### src/rtl/fifo_reader_pkg.sv
// fifo_reader shared types: holding-buffer depth and occupancy encoding.
package fifo_reader_pkg;

    localparam int unsigned BUF_DEPTH = 2;

    typedef logic [1:0] occ_t;

endpackage

### src/rtl/fifo_reader_buf.sv
// Two-entry holding buffer that absorbs the fifo's pop-to-data latency.
module fifo_reader_buf
    import fifo_reader_pkg::*;
#(
    parameter int WIDTH = 16
) (
    input  logic             clk,
    input  logic             rst_n,
    input  logic             clr,
    input  logic             wr_en,
    input  logic [WIDTH-1:0] wr_data,
    input  logic             rd_en,
    output occ_t             occ,
    output logic [WIDTH-1:0] rd_data
);

    logic [WIDTH-1:0] mem [BUF_DEPTH];
    logic             wr_ptr;
    logic             rd_ptr;

    always_ff @(posedge clk or negedge rst_n) begin
        if (!rst_n) begin
            occ    <= '0;
            wr_ptr <= 1'b0;
            rd_ptr <= 1'b0;
        end else if (clr) begin
            occ    <= '0;
            wr_ptr <= 1'b0;
            rd_ptr <= 1'b0;
        end else begin
            if (wr_en) wr_ptr <= ~wr_ptr;
            if (rd_en) rd_ptr <= ~rd_ptr;
            occ <= occ + occ_t'(wr_en) - occ_t'(rd_en);
        end
    end

    // Storage needs no reset; occ gates every read of it.
    always_ff @(posedge clk) begin
        if (wr_en) mem[wr_ptr] <= wr_data;
    end

    assign rd_data = mem[rd_ptr];

endmodule

### src/rtl/fifo_reader.sv
// Drains a fifo into a full-rate valid/ready stream and counts deliveries.
module fifo_reader
    import fifo_reader_pkg::*;
#(
    parameter int WIDTH     = 16,
    parameter int CNT_WIDTH = 16,
    parameter int DEBUG     = 0
) (
    input  logic                 clk,
    input  logic                 rst_n,
    output logic                 fifo_pop,
    input  logic [WIDTH-1:0]     fifo_data,
    input  logic                 fifo_empty,
    input  logic                 flush,
    output logic                 out_valid,
    input  logic                 out_ready,
    output logic [WIDTH-1:0]     out_data,
    output logic [CNT_WIDTH-1:0] delivered
);

    if (DEBUG < 0 || DEBUG > 1) begin : g_bad_debug
        $error("fifo_reader: DEBUG must be 0 or 1");
    end

    occ_t       occ;
    logic       inflight;
    logic       deq;
    logic       capture;
    logic [2:0] load;

    assign out_valid = (occ != '0) && !flush;
    assign deq       = out_valid && out_ready;
    assign capture   = inflight && !flush;

    // Words already owed to the buffer; a same-cycle deq frees one slot.
    assign load     = {1'b0, occ} + {2'b00, inflight};
    assign fifo_pop = !fifo_empty && !flush && rst_n
                    && (load < (3'(BUF_DEPTH) + {2'b00, deq}));

    always_ff @(posedge clk or negedge rst_n) begin
        if (!rst_n) begin
            inflight  <= 1'b0;
            delivered <= '0;
        end else begin
            inflight <= fifo_pop;
            if (deq) delivered <= delivered + 1'b1;
        end
    end

    fifo_reader_buf #(
        .WIDTH(WIDTH)
    ) u_buf (
        .clk    (clk),
        .rst_n  (rst_n),
        .clr    (flush),
        .wr_en  (capture),
        .wr_data(fifo_data),
        .rd_en  (deq),
        .occ    (occ),
        .rd_data(out_data)
    );

endmodule

### config.mk
export PLATFORM = asap7
export DESIGN_NAME = fifo_reader
export DESIGN_NICKNAME = d
export VERILOG_FILES = /design/src/rtl/fifo_reader_pkg.sv /design/src/rtl/fifo_reader_buf.sv /design/src/rtl/fifo_reader.sv
export SDC_FILE = /design/constraint.sdc
export NUM_CORES = 1
export LEC_CHECK = 0
export ABC_AREA = 1
export BUFFER_PORTS_ARGS = -buffer_cell BUFx4_ASAP7_75t_R
export CAP_MARGIN = 20
export CORE_ASPECT_RATIO = 0.75
export CORE_MARGIN = 1.5
export CORE_UTILIZATION = 55
export CORNER = TC
export CTS_CLUSTER_SIZE = 8
export DETAILED_ROUTE_END_ITERATION = 8
export PLACE_DENSITY_LB_ADDON = 0.15
export SLEW_MARGIN = 30
export SYNTH_ARGS = -nofsm -noshare
export SYNTH_HDL_FRONTEND = slang
export SYNTH_SLANG_ARGS = --single-unit
### constraint.sdc
# times in ps, capacitances in fF
create_clock -name clk -period 280 [get_ports clk]
set_input_delay 28 -clock clk [delete_from_list [all_inputs] [get_ports clk]]
set_output_delay 28 -clock clk [all_outputs]
set_load 5 [all_outputs]
==> results.md, run 1 <==
- Status: complete, but fails checks
- Failing checks: negative setup slack
- Fmax: 3.309 GHz
- DRC: 0
- H-tree depth: 2
- Antenna cells: 0
- Clock share of power: 14.8%
- Nets: 389
- CTS sink count: 53
- RD Place Congestion: 0.5278
- Kind of critical path: flip-flop to output port
- Non-filler instance count after layout: 419
- Pint: 0.0004178 W
- Top-level port count: 55
- Row cnt: 25
- Switching power: 0.0002207 W
- Cell area after synthesis: 35.85 um2
- Final ANT Viol Nets: 0
- Root Buffer: BUFx2
- Data arrival time of the critical path: 274 ps
- Largest family of logic cells by synthesized area: simple AND/OR/NAND/NOR gates
- Synth-to-Final Area Change: 31.92%
- Pins over their slew limit: 0
- DP Cell Count: 385
- Clock transition at path regs: 49 ps
- Kind of end point of the critical path: output port
- Tightest Pin Transition: 116.7 ps
- Simple-gate share of the synthesized area: 23.26%
- Tcrit/Tclk final: 107.9%
- Lkg Pwr: 43.32 nW
- Final WL: 668 um
- Initial Utilization: 57.19%
- Combinational share of power: 40.3%
- Hold_sp: fifo_data[7]
- Seq pwr share: 44.8%
- Number of vias per cell: 6.112
- First-pass GRT wire length: 1031 um
- Initial DRC Count: 31
- Worst min path class: input pin to flip-flop
- TritonCTS clock tree: built
- Hold Fails Final Rpt: 0
- TritonRoute pass-1 iters: 2
- Min Clock Period, post-route: 302.2 ps
- Sequential area share after synthesis: 48.23%
- Yosys top cell by area: DFFHQNx1
- Net Sw Frac: 34.57%
- Final WS setup: -22.18 ps
- Gate Count Post-Synth: 264
- Clock Skew: 5.843 ps
- Synth Register Bits: 53
- Max Cap Viol: 0
- Adder-cell share of the synthesized area: 0%
- Post-DP HPWL: 457.4 um
- R2r startpoint: delivered[3]
- Complex-gate fraction of the synthesized area: 16.67%
- Clock buffer depth: 2
- P per Cell Area: 13500 nW/um2
- Post-DP Area: 43.54 um2
- VDD IR max: 4070 uV
- Unrepaired setup endpoints after global routing: yes
- Design Area, Final: 47.30 um2
- Cell variety after synth: 25
- Top cells by area in the synthesized netlist: DFFHQNx1, DFFASRHQNx1, AO21x1
- GRT Total Usage: 6.388%
- Required time worst endpoint: 252 ps
- Crit path from: u_buf.occ[1]
- Synth Warn #: 1
- Reg-to-reg slack, setup: 34 ps
- CP Launch Type: flip-flop
- Core Box Area: 62.69 um2
- Syn_area_per_cell: 0.1358 um2
- Clock latency on the worst-skew pair: 58 ps
- GRT overflow: 0
- Post-synth top area share: 26.03%
- Setup violations, final: 4
- WL per Instance: 1.594 um
- Fill count: 338
- Routed vias: 2561
- Die ar.: 123.1 um2
- Vert. Die Dim: 9.992 um
- Vias in the first global route: 2311
- Inserted Clock Buffers: 5
- Port Buf Inserts: 54
- Rel. slew slack: 63.53%
- Horiz. Die Dim: 12.32 um
- Share of layout cells above drive strength 1: 34.69%
- Largest net degree at the start of global routing: 34
- Max FO, Critical Path: 3
- Post-synthesis xor/xnor area fraction: 4.595%
==> placed cells by master (no fill, tap or decap), types with 4 or more instances in the layout <==
cell	count
AND2x2	5
AND3x1	21
AO21x1	52
AOI21x1	4
BUFx2	25
BUFx3	8
BUFx4	37
BUFx6f	19
DFFASRHQNx1	21
DFFHQNx1	32
INVx1	35
INVx2	4
NAND2x1	7
NAND2x2	4
NOR2x1	42
OA21x2	4
TIEHIx1	21
XOR2x2	7
==> power groups by stage <==
stage | sequential [W] | clock (W) | combinational [W]
global route | 0.000289 | 0.000102 | 0.000268
floorplan | 0.000293 | 0 | 0.000161
CTS | 0.000286 | 0.0000955 | 0.000237
global placement | 0.000295 | 0 | 0.000229
finish | 0.000286 | 0.0000948 | 0.000258
detailed placement | 0.000295 | 0 | 0.000230
==> metrics by stage <==
| stage | utilization, % | power [W] | worst slack (ps) | hold slack, ps | setup TNS, ps |
|---|---|---|---|---|---|
| global route | 75.44 | 0.0006580 | -30.67 | 4.484 | -136.2 |
| CTS | 73.16 | 0.0006184 | -24.13 | 6.137 | -24.13 |
| detailed placement | 69.44 | 0.0005254 | 11.29 | 39.36 | 0 |
| finish | 75.44 | 0.0006386 | -22.18 | 6.865 | -36.73 |
| floorplan | - | 0.0004542 | 22.13 | 6.837 | 0 |
| global placement | 69.44 | 0.0005242 | 15.47 | 39.16 | 0 |
==> synthesized netlist by cell type <==
master / count
INVx2: 3
NAND2x1: 7
DFFHQNx1: 32
AO21x1: 53
OAI21x1: 3
BUFx3: 2
BUFx2: 7
DFFASRHQNx1: 21
INVx1: 36
NOR3x2: 1
NOR2x2: 2
XOR2x2: 7
OR2x2: 1
NOR2x1: 43
OA211x2: 1
OA21x2: 4
AND2x4: 1
NAND2x2: 4
INVx6: 1
AOI21x1: 4
XOR2x1: 3
NAND3x2: 1
AND2x2: 5
TIEHIx1: 1
AND3x1: 21
==> final timing paths <==
check | to | depth (start not counted)
worst min register to register | delivered[14] | 1
max in group asynchronous | delivered[1] | 3
worst max register to register | delivered[13] | 7
min in group asynchronous | delivered[15] | 3
worst min-delay path | u_buf.mem[0][7] | 3
worst max-delay path | fifo_pop | 6
==> registers in the layout, indices dropped and copies added, names as in the netlist <==
name / cells
u_buf.wr_ptr: 1
u_buf.mem: 32
inflight: 1
u_buf.occ: 2
delivered: 16
u_buf.rd_ptr: 1
==> worst max-delay path, cell delays in order (launching register included) <==
cell and delay (ps):
DFFASRHQNx1 74, AOI21x1 24, NAND2x2 23, INVx6 10, AO21x2 25, OA211x2 40
BUFx6f 22
==> routing by layer <==
metal / wire length (um) / global-route usage [%]
M3: 323 / 12.86
M2: 242 / 13.47
M7: 0 / 0
M6: 0 / 0
M5: 31 / 2.062
M4: 71 / 2.704
==> cell type report <==
| class | count | area [um2] | area share (%) |
|---|---|---|---|
| flip-flops and latches | 53 | 17.29 | 36.56 |
| multi-input cells | 161 | 16.04 | 33.91 |
| repair buffers | 86 | 9.127 | 19.30 |
| inverters | 40 | 1.881 | 3.977 |
| well taps | 50 | 1.458 | 3.083 |
| tie cells | 21 | 0.9185 | 1.942 |
| clock buffers | 6 | 0.4374 | 0.9248 |
| clock inverters | 2 | 0.1458 | 0.3083 |
==> timing repair <==
action / 4_1_cts / 5_1_grt
gates cloned: 0 / 3
resized for setup: 9 / 37
endpoints found under the hold margin: 37 / 0
pin swaps: 4 / 3
setup buffers: 3 / 2
setup endpoints to repair: 17 / 17
hold buffers: 18 / 0
==> kinds of logic after synthesis <==
family | Yosys count
DFF | 53
xor gates and xnor gates | 10
and+or+nand+nor | 86
buffers and inverters | 49
other | 1
AOI/OAI and AO/OA | 65
Power figures use the tool's default switching activity.
==> run 2, diff against run 1 <==
CORE_MARGIN = not set   (was 1.5)
PLACE_DENSITY = 0.86   (was not set)
PLACE_DENSITY_LB_ADDON = not set   (was 0.15)
==> run 2 against run 1 <==
Effect of this change: the run still ends with negative setup slack unresolved; via count decreased by 0.51%; count of clock-buffer cells in the layout increased by 1; global-route usage increased by 1.8 points; critical path depth unchanged; core utilization increased by 0.47 points; clock power increased by 3.8%; hold slack got worse by 1.3 ps; clock skew decreased by 0.63 ps; die area decreased by 17%; total power increased by 0.86%; register-to-register slack got worse by 18 ps; maximum frequency increased by 1.0%.
==> results.md, run 2 (synthesis results as in run 1) <==
- Commonest non-fill, non-tap cell in the layout: AO21x1
- Max reg flops: 32 (unchanged)
- Non-filler instance count after layout: 420 (+0.24%)
- Port Buf Inserts: 54 (unchanged)
- GRT overflow: 0 (unchanged)
- FF-to-FF path depth: 3 (-4)
- Core Box Area: 62.69 um2 (unchanged)
- Tcrit/Tclk final: 106.9% (-1.1 points)
- Pins over their slew limit: 0 (unchanged)
- Combinational share of power: 39.9% (-0.4 points)
- Rel. slew slack: 63.50% (about the same)
- Tightest Pin Transition: 116.8 ps (+0.08942 ps)
- R2r startpoint: inflight
- Root Buffer: BUFx2
- Final WS setup: -19.20 ps (+2.979 ps)
- Nets: 390 (+0.26%)
- Pint: 0.0004217 W (+0.93%)
- Routed M3 length: 316 um (-2.2%)
- Reg-to-reg slack, setup: 16 ps (-18 ps)
- Top-level port count: 55 (unchanged)
- Row cnt: 25 (unchanged)
- H-tree depth: 2 (unchanged)
- Min Clock Period, post-route: 299.2 ps (-2.979 ps)
- TritonCTS clock tree: built
- Uppermost layer routed: M5
- Setup violations, final: 1 (-3)
- Share of layout cells above drive strength 1: 35.95% (+1.3 points)
- Top Registers: u_buf.mem: 32 flops, delivered: 16 flops, u_buf.occ: 2 flops
- CP Launch Type: flip-flop
- Sequential cell area: 17.29 um2 (unchanged)
- Max Cap Viol: 0 (unchanged)
- P per Cell Area: 13530 nW/um2 (+0.24%)
- Switching power: 0.0002223 W (+0.72%)
- Clock buffer depth: 2 (unchanged)
- Clock transition at path regs: 44 ps (-5 ps)
- Vias in the first global route: 2490 (+7.7%)
- Final WL: 652 um (-2.4%)
- Clock latency on the worst-skew pair: 58 ps (about the same)
- Unrepaired setup endpoints after global routing: yes
- Crit path from: u_buf.occ[1]
- Hold Fails Final Rpt: 0 (unchanged)
- DRC: 0 (unchanged)
- Fmax: 3.342 GHz (+1.0%)
- TritonRoute pass-1 iters: 4 (+2)
- Required time worst endpoint: 252 ps (about the same)
- Number of vias per cell: 6.067 (-0.74%)
- VDD IR max: 4024 uV (-1.1%)
- Post-layout util: 75.91% (+0.47 points)
- Multi-input gate area: 16.27 um2 (+1.5%)
- Fill count: 297 (-12%)
- Crit path to: fifo_pop
- Most flop-heavy register: u_buf.mem
- Status: complete, but fails checks
- Commonest non-fill, non-tap cells in the layout: AO21x1, BUFx4, NOR2x1
- Final ANT Viol Nets: 0 (unchanged)
- Initial Utilization: 57.19% (unchanged)
- Initial DRC Count: 64 (+110%)
- Reg-to-Reg End: u_buf.mem[1][1]
- Die ar.: 101.8 um2 (-17%)
- Synth-to-Final Area Change: 32.74%
- Lkg Pwr: 43.81 nW (+1.1%)
- WL per Instance: 1.552 um (-2.6%)
- Wl on M2: 237 um (-2.1%)
- First-pass GRT wire length: 1048 um (+1.6%)
- Worst min path class: input pin to flip-flop
- DP Cell Count: 384 (-0.26%)
- Max FO, Critical Path: 3 (unchanged)
- Kind of end point of the critical path: output port
- DR WL M4: 66 um (-7.0%)
- Clock Skew: 5.212 ps (-0.6310 ps)
- Post-DP HPWL: 459.4 um (+0.44%)
- Largest net degree at the start of global routing: 34 (unchanged)
- Data arrival time of the critical path: 271 ps (-3 ps)
- Net Sw Frac: 34.52% (-0.048 points)
- Antenna cells: 0 (unchanged)
- CTS sink count: 53 (unchanged)
- Vert. Die Dim: 8.992 um (-10%)
- RD Place Congestion: 0.5342 (+1.2%)
- Horiz. Die Dim: 11.32 um (-8.1%)
- Clock share of power: 15.3% (+0.5 points)
- Routed vias: 2548 (-0.51%)
- Inserted Clock Buffers: 5 (unchanged)
- GRT Total Usage: 8.144% (+1.8 points)
- Seq pwr share: 44.8% (about the same)
- Kind of critical path: flip-flop to output port
- Failing checks: negative setup slack
run 2: cell count changes in the layout (fill, tap and decap cells not counted), sizes merged:
cell,delta
BUF,+2
INV,-1
run 2: worst max-delay path, stage by stage, from the launching register on:
cell and delay, ps:
DFFASRHQNx1 70, AOI21x1 23, NAND2x2 22, INVx6 9, AO21x2 25, OA211x2 39
BUFx6f 22
run 2: per-stage QoR:
stage | TNS, ps | total power, W | setup WS (ps) | hold slack (ps) | cell area (um2)
final | -19.20 | 0.0006441 | -19.20 | 5.563 | 47.59
after global placement | 0 | 0.0005229 | 17.62 | 38.97 | 43.45
after detailed placement | 0 | 0.0005260 | 12.01 | 39.64 | 43.45
after global routing | -99.13 | 0.0006623 | -29.58 | 3.138 | 47.59
after floorplan | 0 | 0.0004542 | 22.13 | 6.837 | 36.73
after CTS | -23.51 | 0.0006231 | -23.51 | 2.215 | 46.03
run 2: area by class of cell:
cell class	count	share of cell area, %
Tap cell	50	3.064
Timing Repair Buffer	87	19.21
Clock inverter	1	0.1532
Multi-Input combinational cell	161	34.19
Sequential cell	53	36.34
Clock buffer	7	1.164
Tie cell	21	1.930
Inverter	40	3.952
run 2: how the worst min path moves through the flow:
stage	from	to	cells past startpoint
6_report	flush	u_buf.occ[0]	4
5_1_grt	flush	u_buf.occ[0]	4
4_1_cts	flush	u_buf.occ[0]	4
3_5_place_dp	rst_n	delivered[14]	1
3_3_place_gp	rst_n	delivered[14]	1
2_1_floorplan	rst_n	delivered[0]	0
run 2: layer usage:
layer / up-vias / GRT usage, %
M1: 1013 / -
M2: 1335 / 17.56
M3: 159 / 15.99
M4: 41 / 3.249
M5: 0 / 3.080
M6: 0 / 0
M7: - / 0
run 2: power groups by stage:
stage	clock (W)	sequential [W]	combinational, W
2_1_floorplan	0	0.000293	0.000161
3_3_place_gp	0	0.000294	0.000229
3_5_place_dp	0	0.000295	0.000231
4_1_cts	0.0000993	0.000286	0.000237
5_1_grt	0.000105	0.000290	0.000267
6_report	0.0000984	0.000288	0.000257
run 2: timing repair:
action | 4_1_cts | 5_1_grt
pin swaps | 4 | 3
setup buffers | 6 | 2
endpoints found under the hold margin | 37 | 0
endpoints found under the setup margin | 12 | 17
gates cloned | 0 | 2
hold buffers | 18 | 0
resized for setup | 6 | 37
==> run 3, diff against run 2 <==
ABC_AREA = not set   (was 1)
CORE_UTILIZATION = 56   (was 55)
PLACE_DENSITY = 0.87   (was 0.86)
SYNTH_HIERARCHICAL = 1   (was not set)
SYNTH_MINIMUM_KEEP_SIZE = 0   (was not set)
==> run 3 against run 2 <==
Effect of this change: the run still ends with negative setup slack unresolved; via count decreased by 2.4%; count of clock-buffer cells in the layout unchanged; critical endpoint unchanged; design area about the same.
==> results.md, run 3 <==
- Synth Warn #: 33 (+32)
- Sequential area share after synthesis: 46.86% (-1.4 points)
- CTS sink count: 53 (unchanged)
- GRT overflow: 0 (unchanged)
- Data arrival time of the critical path: 271 ps (about the same)
- Yosys top cell by area: DFFHQNx1
- Top Registers: u_buf/mem: 32 flops, delivered: 16 flops, u_buf/occ: 2 flops
- RD Place Congestion: 0.5255 (-1.6%)
- Initial Utilization: 58.52% (+1.3 points)
- Synth-to-Final Area Change: 29.08%
- Hold Fails Final Rpt: 0 (unchanged)
- Largest net degree at the start of global routing: 34 (unchanged)
- Crit path from: u_buf/occ[1]
- Share of layout cells above drive strength 1: 44.09% (+8.1 points)
- Row cnt: 25 (unchanged)
- Horiz. Die Dim: 11.37 um (+0.45%)
- CP Launch Type: flip-flop
- Clock latency on the worst-skew pair: 58 ps (about the same)
- Antenna cells: 0 (unchanged)
- Wl on M2: 222 um (-6.3%)
- Pint: 0.0004726 W (+12%)
- Synth Register Bits: 53 (unchanged)
- Top FF cell, synth: DFFHQNx1
- DR WL M4: 55 um (-17%)
- R2r startpoint: u_buf/occ[1]
- Number of vias per cell: 5.893 (-2.9%)
- Setup violations, final: 6 (+5)
- Clock Skew: 5.215 ps (+0.003130 ps)
- Hold_sp: flush
- DRC: 0 (unchanged)
- Clock buffer depth: 2 (unchanged)
- Vias in the first global route: 2390 (-4.0%)
- Post-layout util: 75.54% (-0.37 points)
- H-tree depth: 2 (unchanged)
- Vert. Die Dim: 9.030 um (+0.42%)
- Commonest non-fill, non-tap cells in the layout: BUFx4, INVx1, NOR2x1
- Worst min path class: input pin to flip-flop
- Max reg flops: 32 (unchanged)
- Delay-heaviest family, CP: simple AND/OR/NAND/NOR gates
- Kind of critical path: flip-flop to output port
- Net Sw Frac: 33.00% (-1.5 points)
- Most frequent cell after synthesis: INVx1
- Design Area, Final: 47.63 um2 (about the same)
- Failing checks: negative setup slack
- Die ar.: 102.7 um2 (+0.88%)
- Pins over their slew limit: 0 (unchanged)
- Hold Crit Depth: 3 (-1)
- Commonest non-fill, non-tap cell in the layout: BUFx4
- VDD IR max: 4426 uV (+10%)
- Min Clock Period, post-route: 299.4 ps (+0.1760 ps)
- Required time worst endpoint: 252 ps (about the same)
- Slowest-stage cell, CP: DFFASRHQNx1
- Cell area after synthesis: 36.90 um2 (+2.9%)
- Routed M3 length: 294 um (-7.0%)
- First-pass GRT wire length: 1010 um (-3.6%)
- Initial DRC Count: 56 (-13%)
- Nets: 392 (+0.51%)
- Post-synth top cells: INVx1, NOR2x1, DFFHQNx1
- Top-level port count: 55 (unchanged)
- Gate Count Post-Synth: 266 (+0.76%)
- Syn_area_per_cell: 0.1387 um2 (+2.2%)
- Post-DP Area: 44.09 um2 (+1.5%)
- Seq pwr share: 42.4% (-2.4 points)
- GRT Total Usage: 7.650% (-0.49 points)
- Inserted Clock Buffers: 5 (unchanged)
- Cells along the critical path: INVx2, NOR2x2, OR3x1, OAI21x1, AND4x1, BUFx6f
- Most flop-heavy register: u_buf/mem
- Top cells by area in the synthesized netlist: DFFHQNx1, DFFASRHQNx1, NOR2x1
- Unrepaired setup endpoints after global routing: yes
- WL per Instance: 1.445 um (-6.9%)
- Worst path max stage delay: 73 ps (+3 ps)
- Max FO, Critical Path: 3 (unchanged)
- TritonRoute pass-1 iters: 3 (-1)
- Switching power: 0.0002328 W (+4.7%)
- Cell variety after synth: 26 (+4.0%)
- Final WL: 610 um (-6.4%)
- WHS Endpoint: inflight
- Reg-to-reg slack, setup: -11 ps (-27 ps)
- FF-to-FF path depth: 8 (+5)
- Combinational share of power: 38.8% (-1.1 points)
- Final ANT Viol Nets: 0 (unchanged)
- Clock share of power: 18.8% (+3.5 points)
- Core Box Area: 63.06 um2 (+0.58%)
- Tcrit/Tclk final: 106.9% (about the same)
- Kind of end point of the critical path: output port
- Buf+Inv Stages, Crit Path: 2 (unchanged)
- Post-synth top area share: 25.29% (-0.74 points)
- Clock transition at path regs: 46 ps (about the same)
- Share of synthesized flip-flops with an asynchronous set or reset: 39.62% (unchanged)
- Root Buffer: BUFx2
- Lkg Pwr: 39.52 nW (-9.8%)
- Final WS setup: -19.38 ps (-0.1760 ps)
- Status: complete, but fails checks
- Rel. slew slack: 69.39% (+5.9 points)
- Reg-to-Reg End: delivered[14]
- Port Buf Inserts: 54 (unchanged)
- TritonCTS clock tree: built
- Max Cap Viol: 0 (unchanged)
- Tightest Pin Transition: 97.96 ps (-18.84 ps)
- Routed vias: 2487 (-2.4%)
- P per Cell Area: 14810 nW/um2 (+9.4%)
- Post-DP HPWL: 429 um (-6.6%)
- Fmax: 3.340 GHz (about the same)
## run 3: changes by cell type after synthesis, moves of 9 or more
cell,delta
AO21x1,-42
OA21x2,+15
NAND2x1,+11
AND3x1,-21
AO21x2,+20
XNOR2x2,+12
OR4x1,+9
OR3x1,+10
## run 3: timing repair
action	CTS	global route
endpoints found under the hold margin	53	0
hold buffers	19	0
setup endpoints to repair	19	21
setup buffers	5	3
gates cloned	0	1
resized for setup	8	6
pin swaps	6	5
## run 3: routing by layer
| layer | GRT usage (%) | vias to the layer above | share of wire, % |
|---|---|---|---|
| M7 | 0 | - | 0 |
| M3 | 15.48 | 131 | 48 |
| M6 | 0 | 0 | 0 |
| M5 | 3.316 | 0 | 6.1 |
| M2 | 16.11 | 1295 | 36 |
| M4 | 2.460 | 41 | 9.0 |
| M1 | - | 1020 | - |
## run 3: stage by stage
step           std cells  total power (W)  hold WS [ps]  setup WS (ps)  setup TNS (ps)
3_3_place_gp         386        0.0005701         39.03          5.677               0
6_report             422        0.0007054         5.984         -19.38          -65.03
4_1_cts              418        0.0007066         2.977         -25.33          -41.18
5_1_grt              422        0.0007280         2.409         -30.09          -138.4
2_1_floorplan        285        0.0004925         6.837          3.310               0
3_5_place_dp         386        0.0005730         39.47          1.552               0
## run 3: logic make-up after synthesis
kind of cell | after synthesis | synth area share [%]
xor+xnor | 17 | 7.586
flops | 53 | 46.86
compound gates | 54 | 14.66
simple gates | 86 | 21.37
other cells | 2 | 0.2371
buf+inv | 54 | 9.285
## run 3: worst max-delay path by stage
| stage | endpoint | slack (ps) | cells past startpoint |
|---|---|---|---|
| 6_report | fifo_pop | -19 | 6 |
| 5_1_grt | fifo_pop | -30 | 6 |
| 4_1_cts | fifo_pop | -25 | 6 |
| 3_5_place_dp | delivered[13] | 2 | 4 |
| 3_3_place_gp | delivered[10] | 6 | 4 |
| 2_1_floorplan | u_buf/occ[0] | 3 | 7 |
## run 3: power groups by stage
stage | Clock [W] | Sequential (W) | Combinational, W
finish | 0.000133 | 0.000299 | 0.000274
global placement | 0 | 0.000306 | 0.000264
CTS | 0.000135 | 0.000299 | 0.000272
floorplan | 0 | 0.000306 | 0.000187
global route | 0.000140 | 0.000302 | 0.000285
detailed placement | 0 | 0.000308 | 0.000265
## run 3: worst min-delay path, delay by kind of cell
| family | cells | cell delay [ps] |
|---|---|---|
| AND/OR/NAND/NOR | 2 | 32 |
| buffers and inverters | 1 | 25 |
## run 3: cell type report
type	count	area (um2)
sequential	53	17.29
multi-input combinational	158	16.27
fill	307	15.43
timing repair buffer	90	8.763
inverter	42	1.939
tap	50	1.458
clock buffer	7	0.9185
tie	21	0.9185
clock inverter	1	0.07290
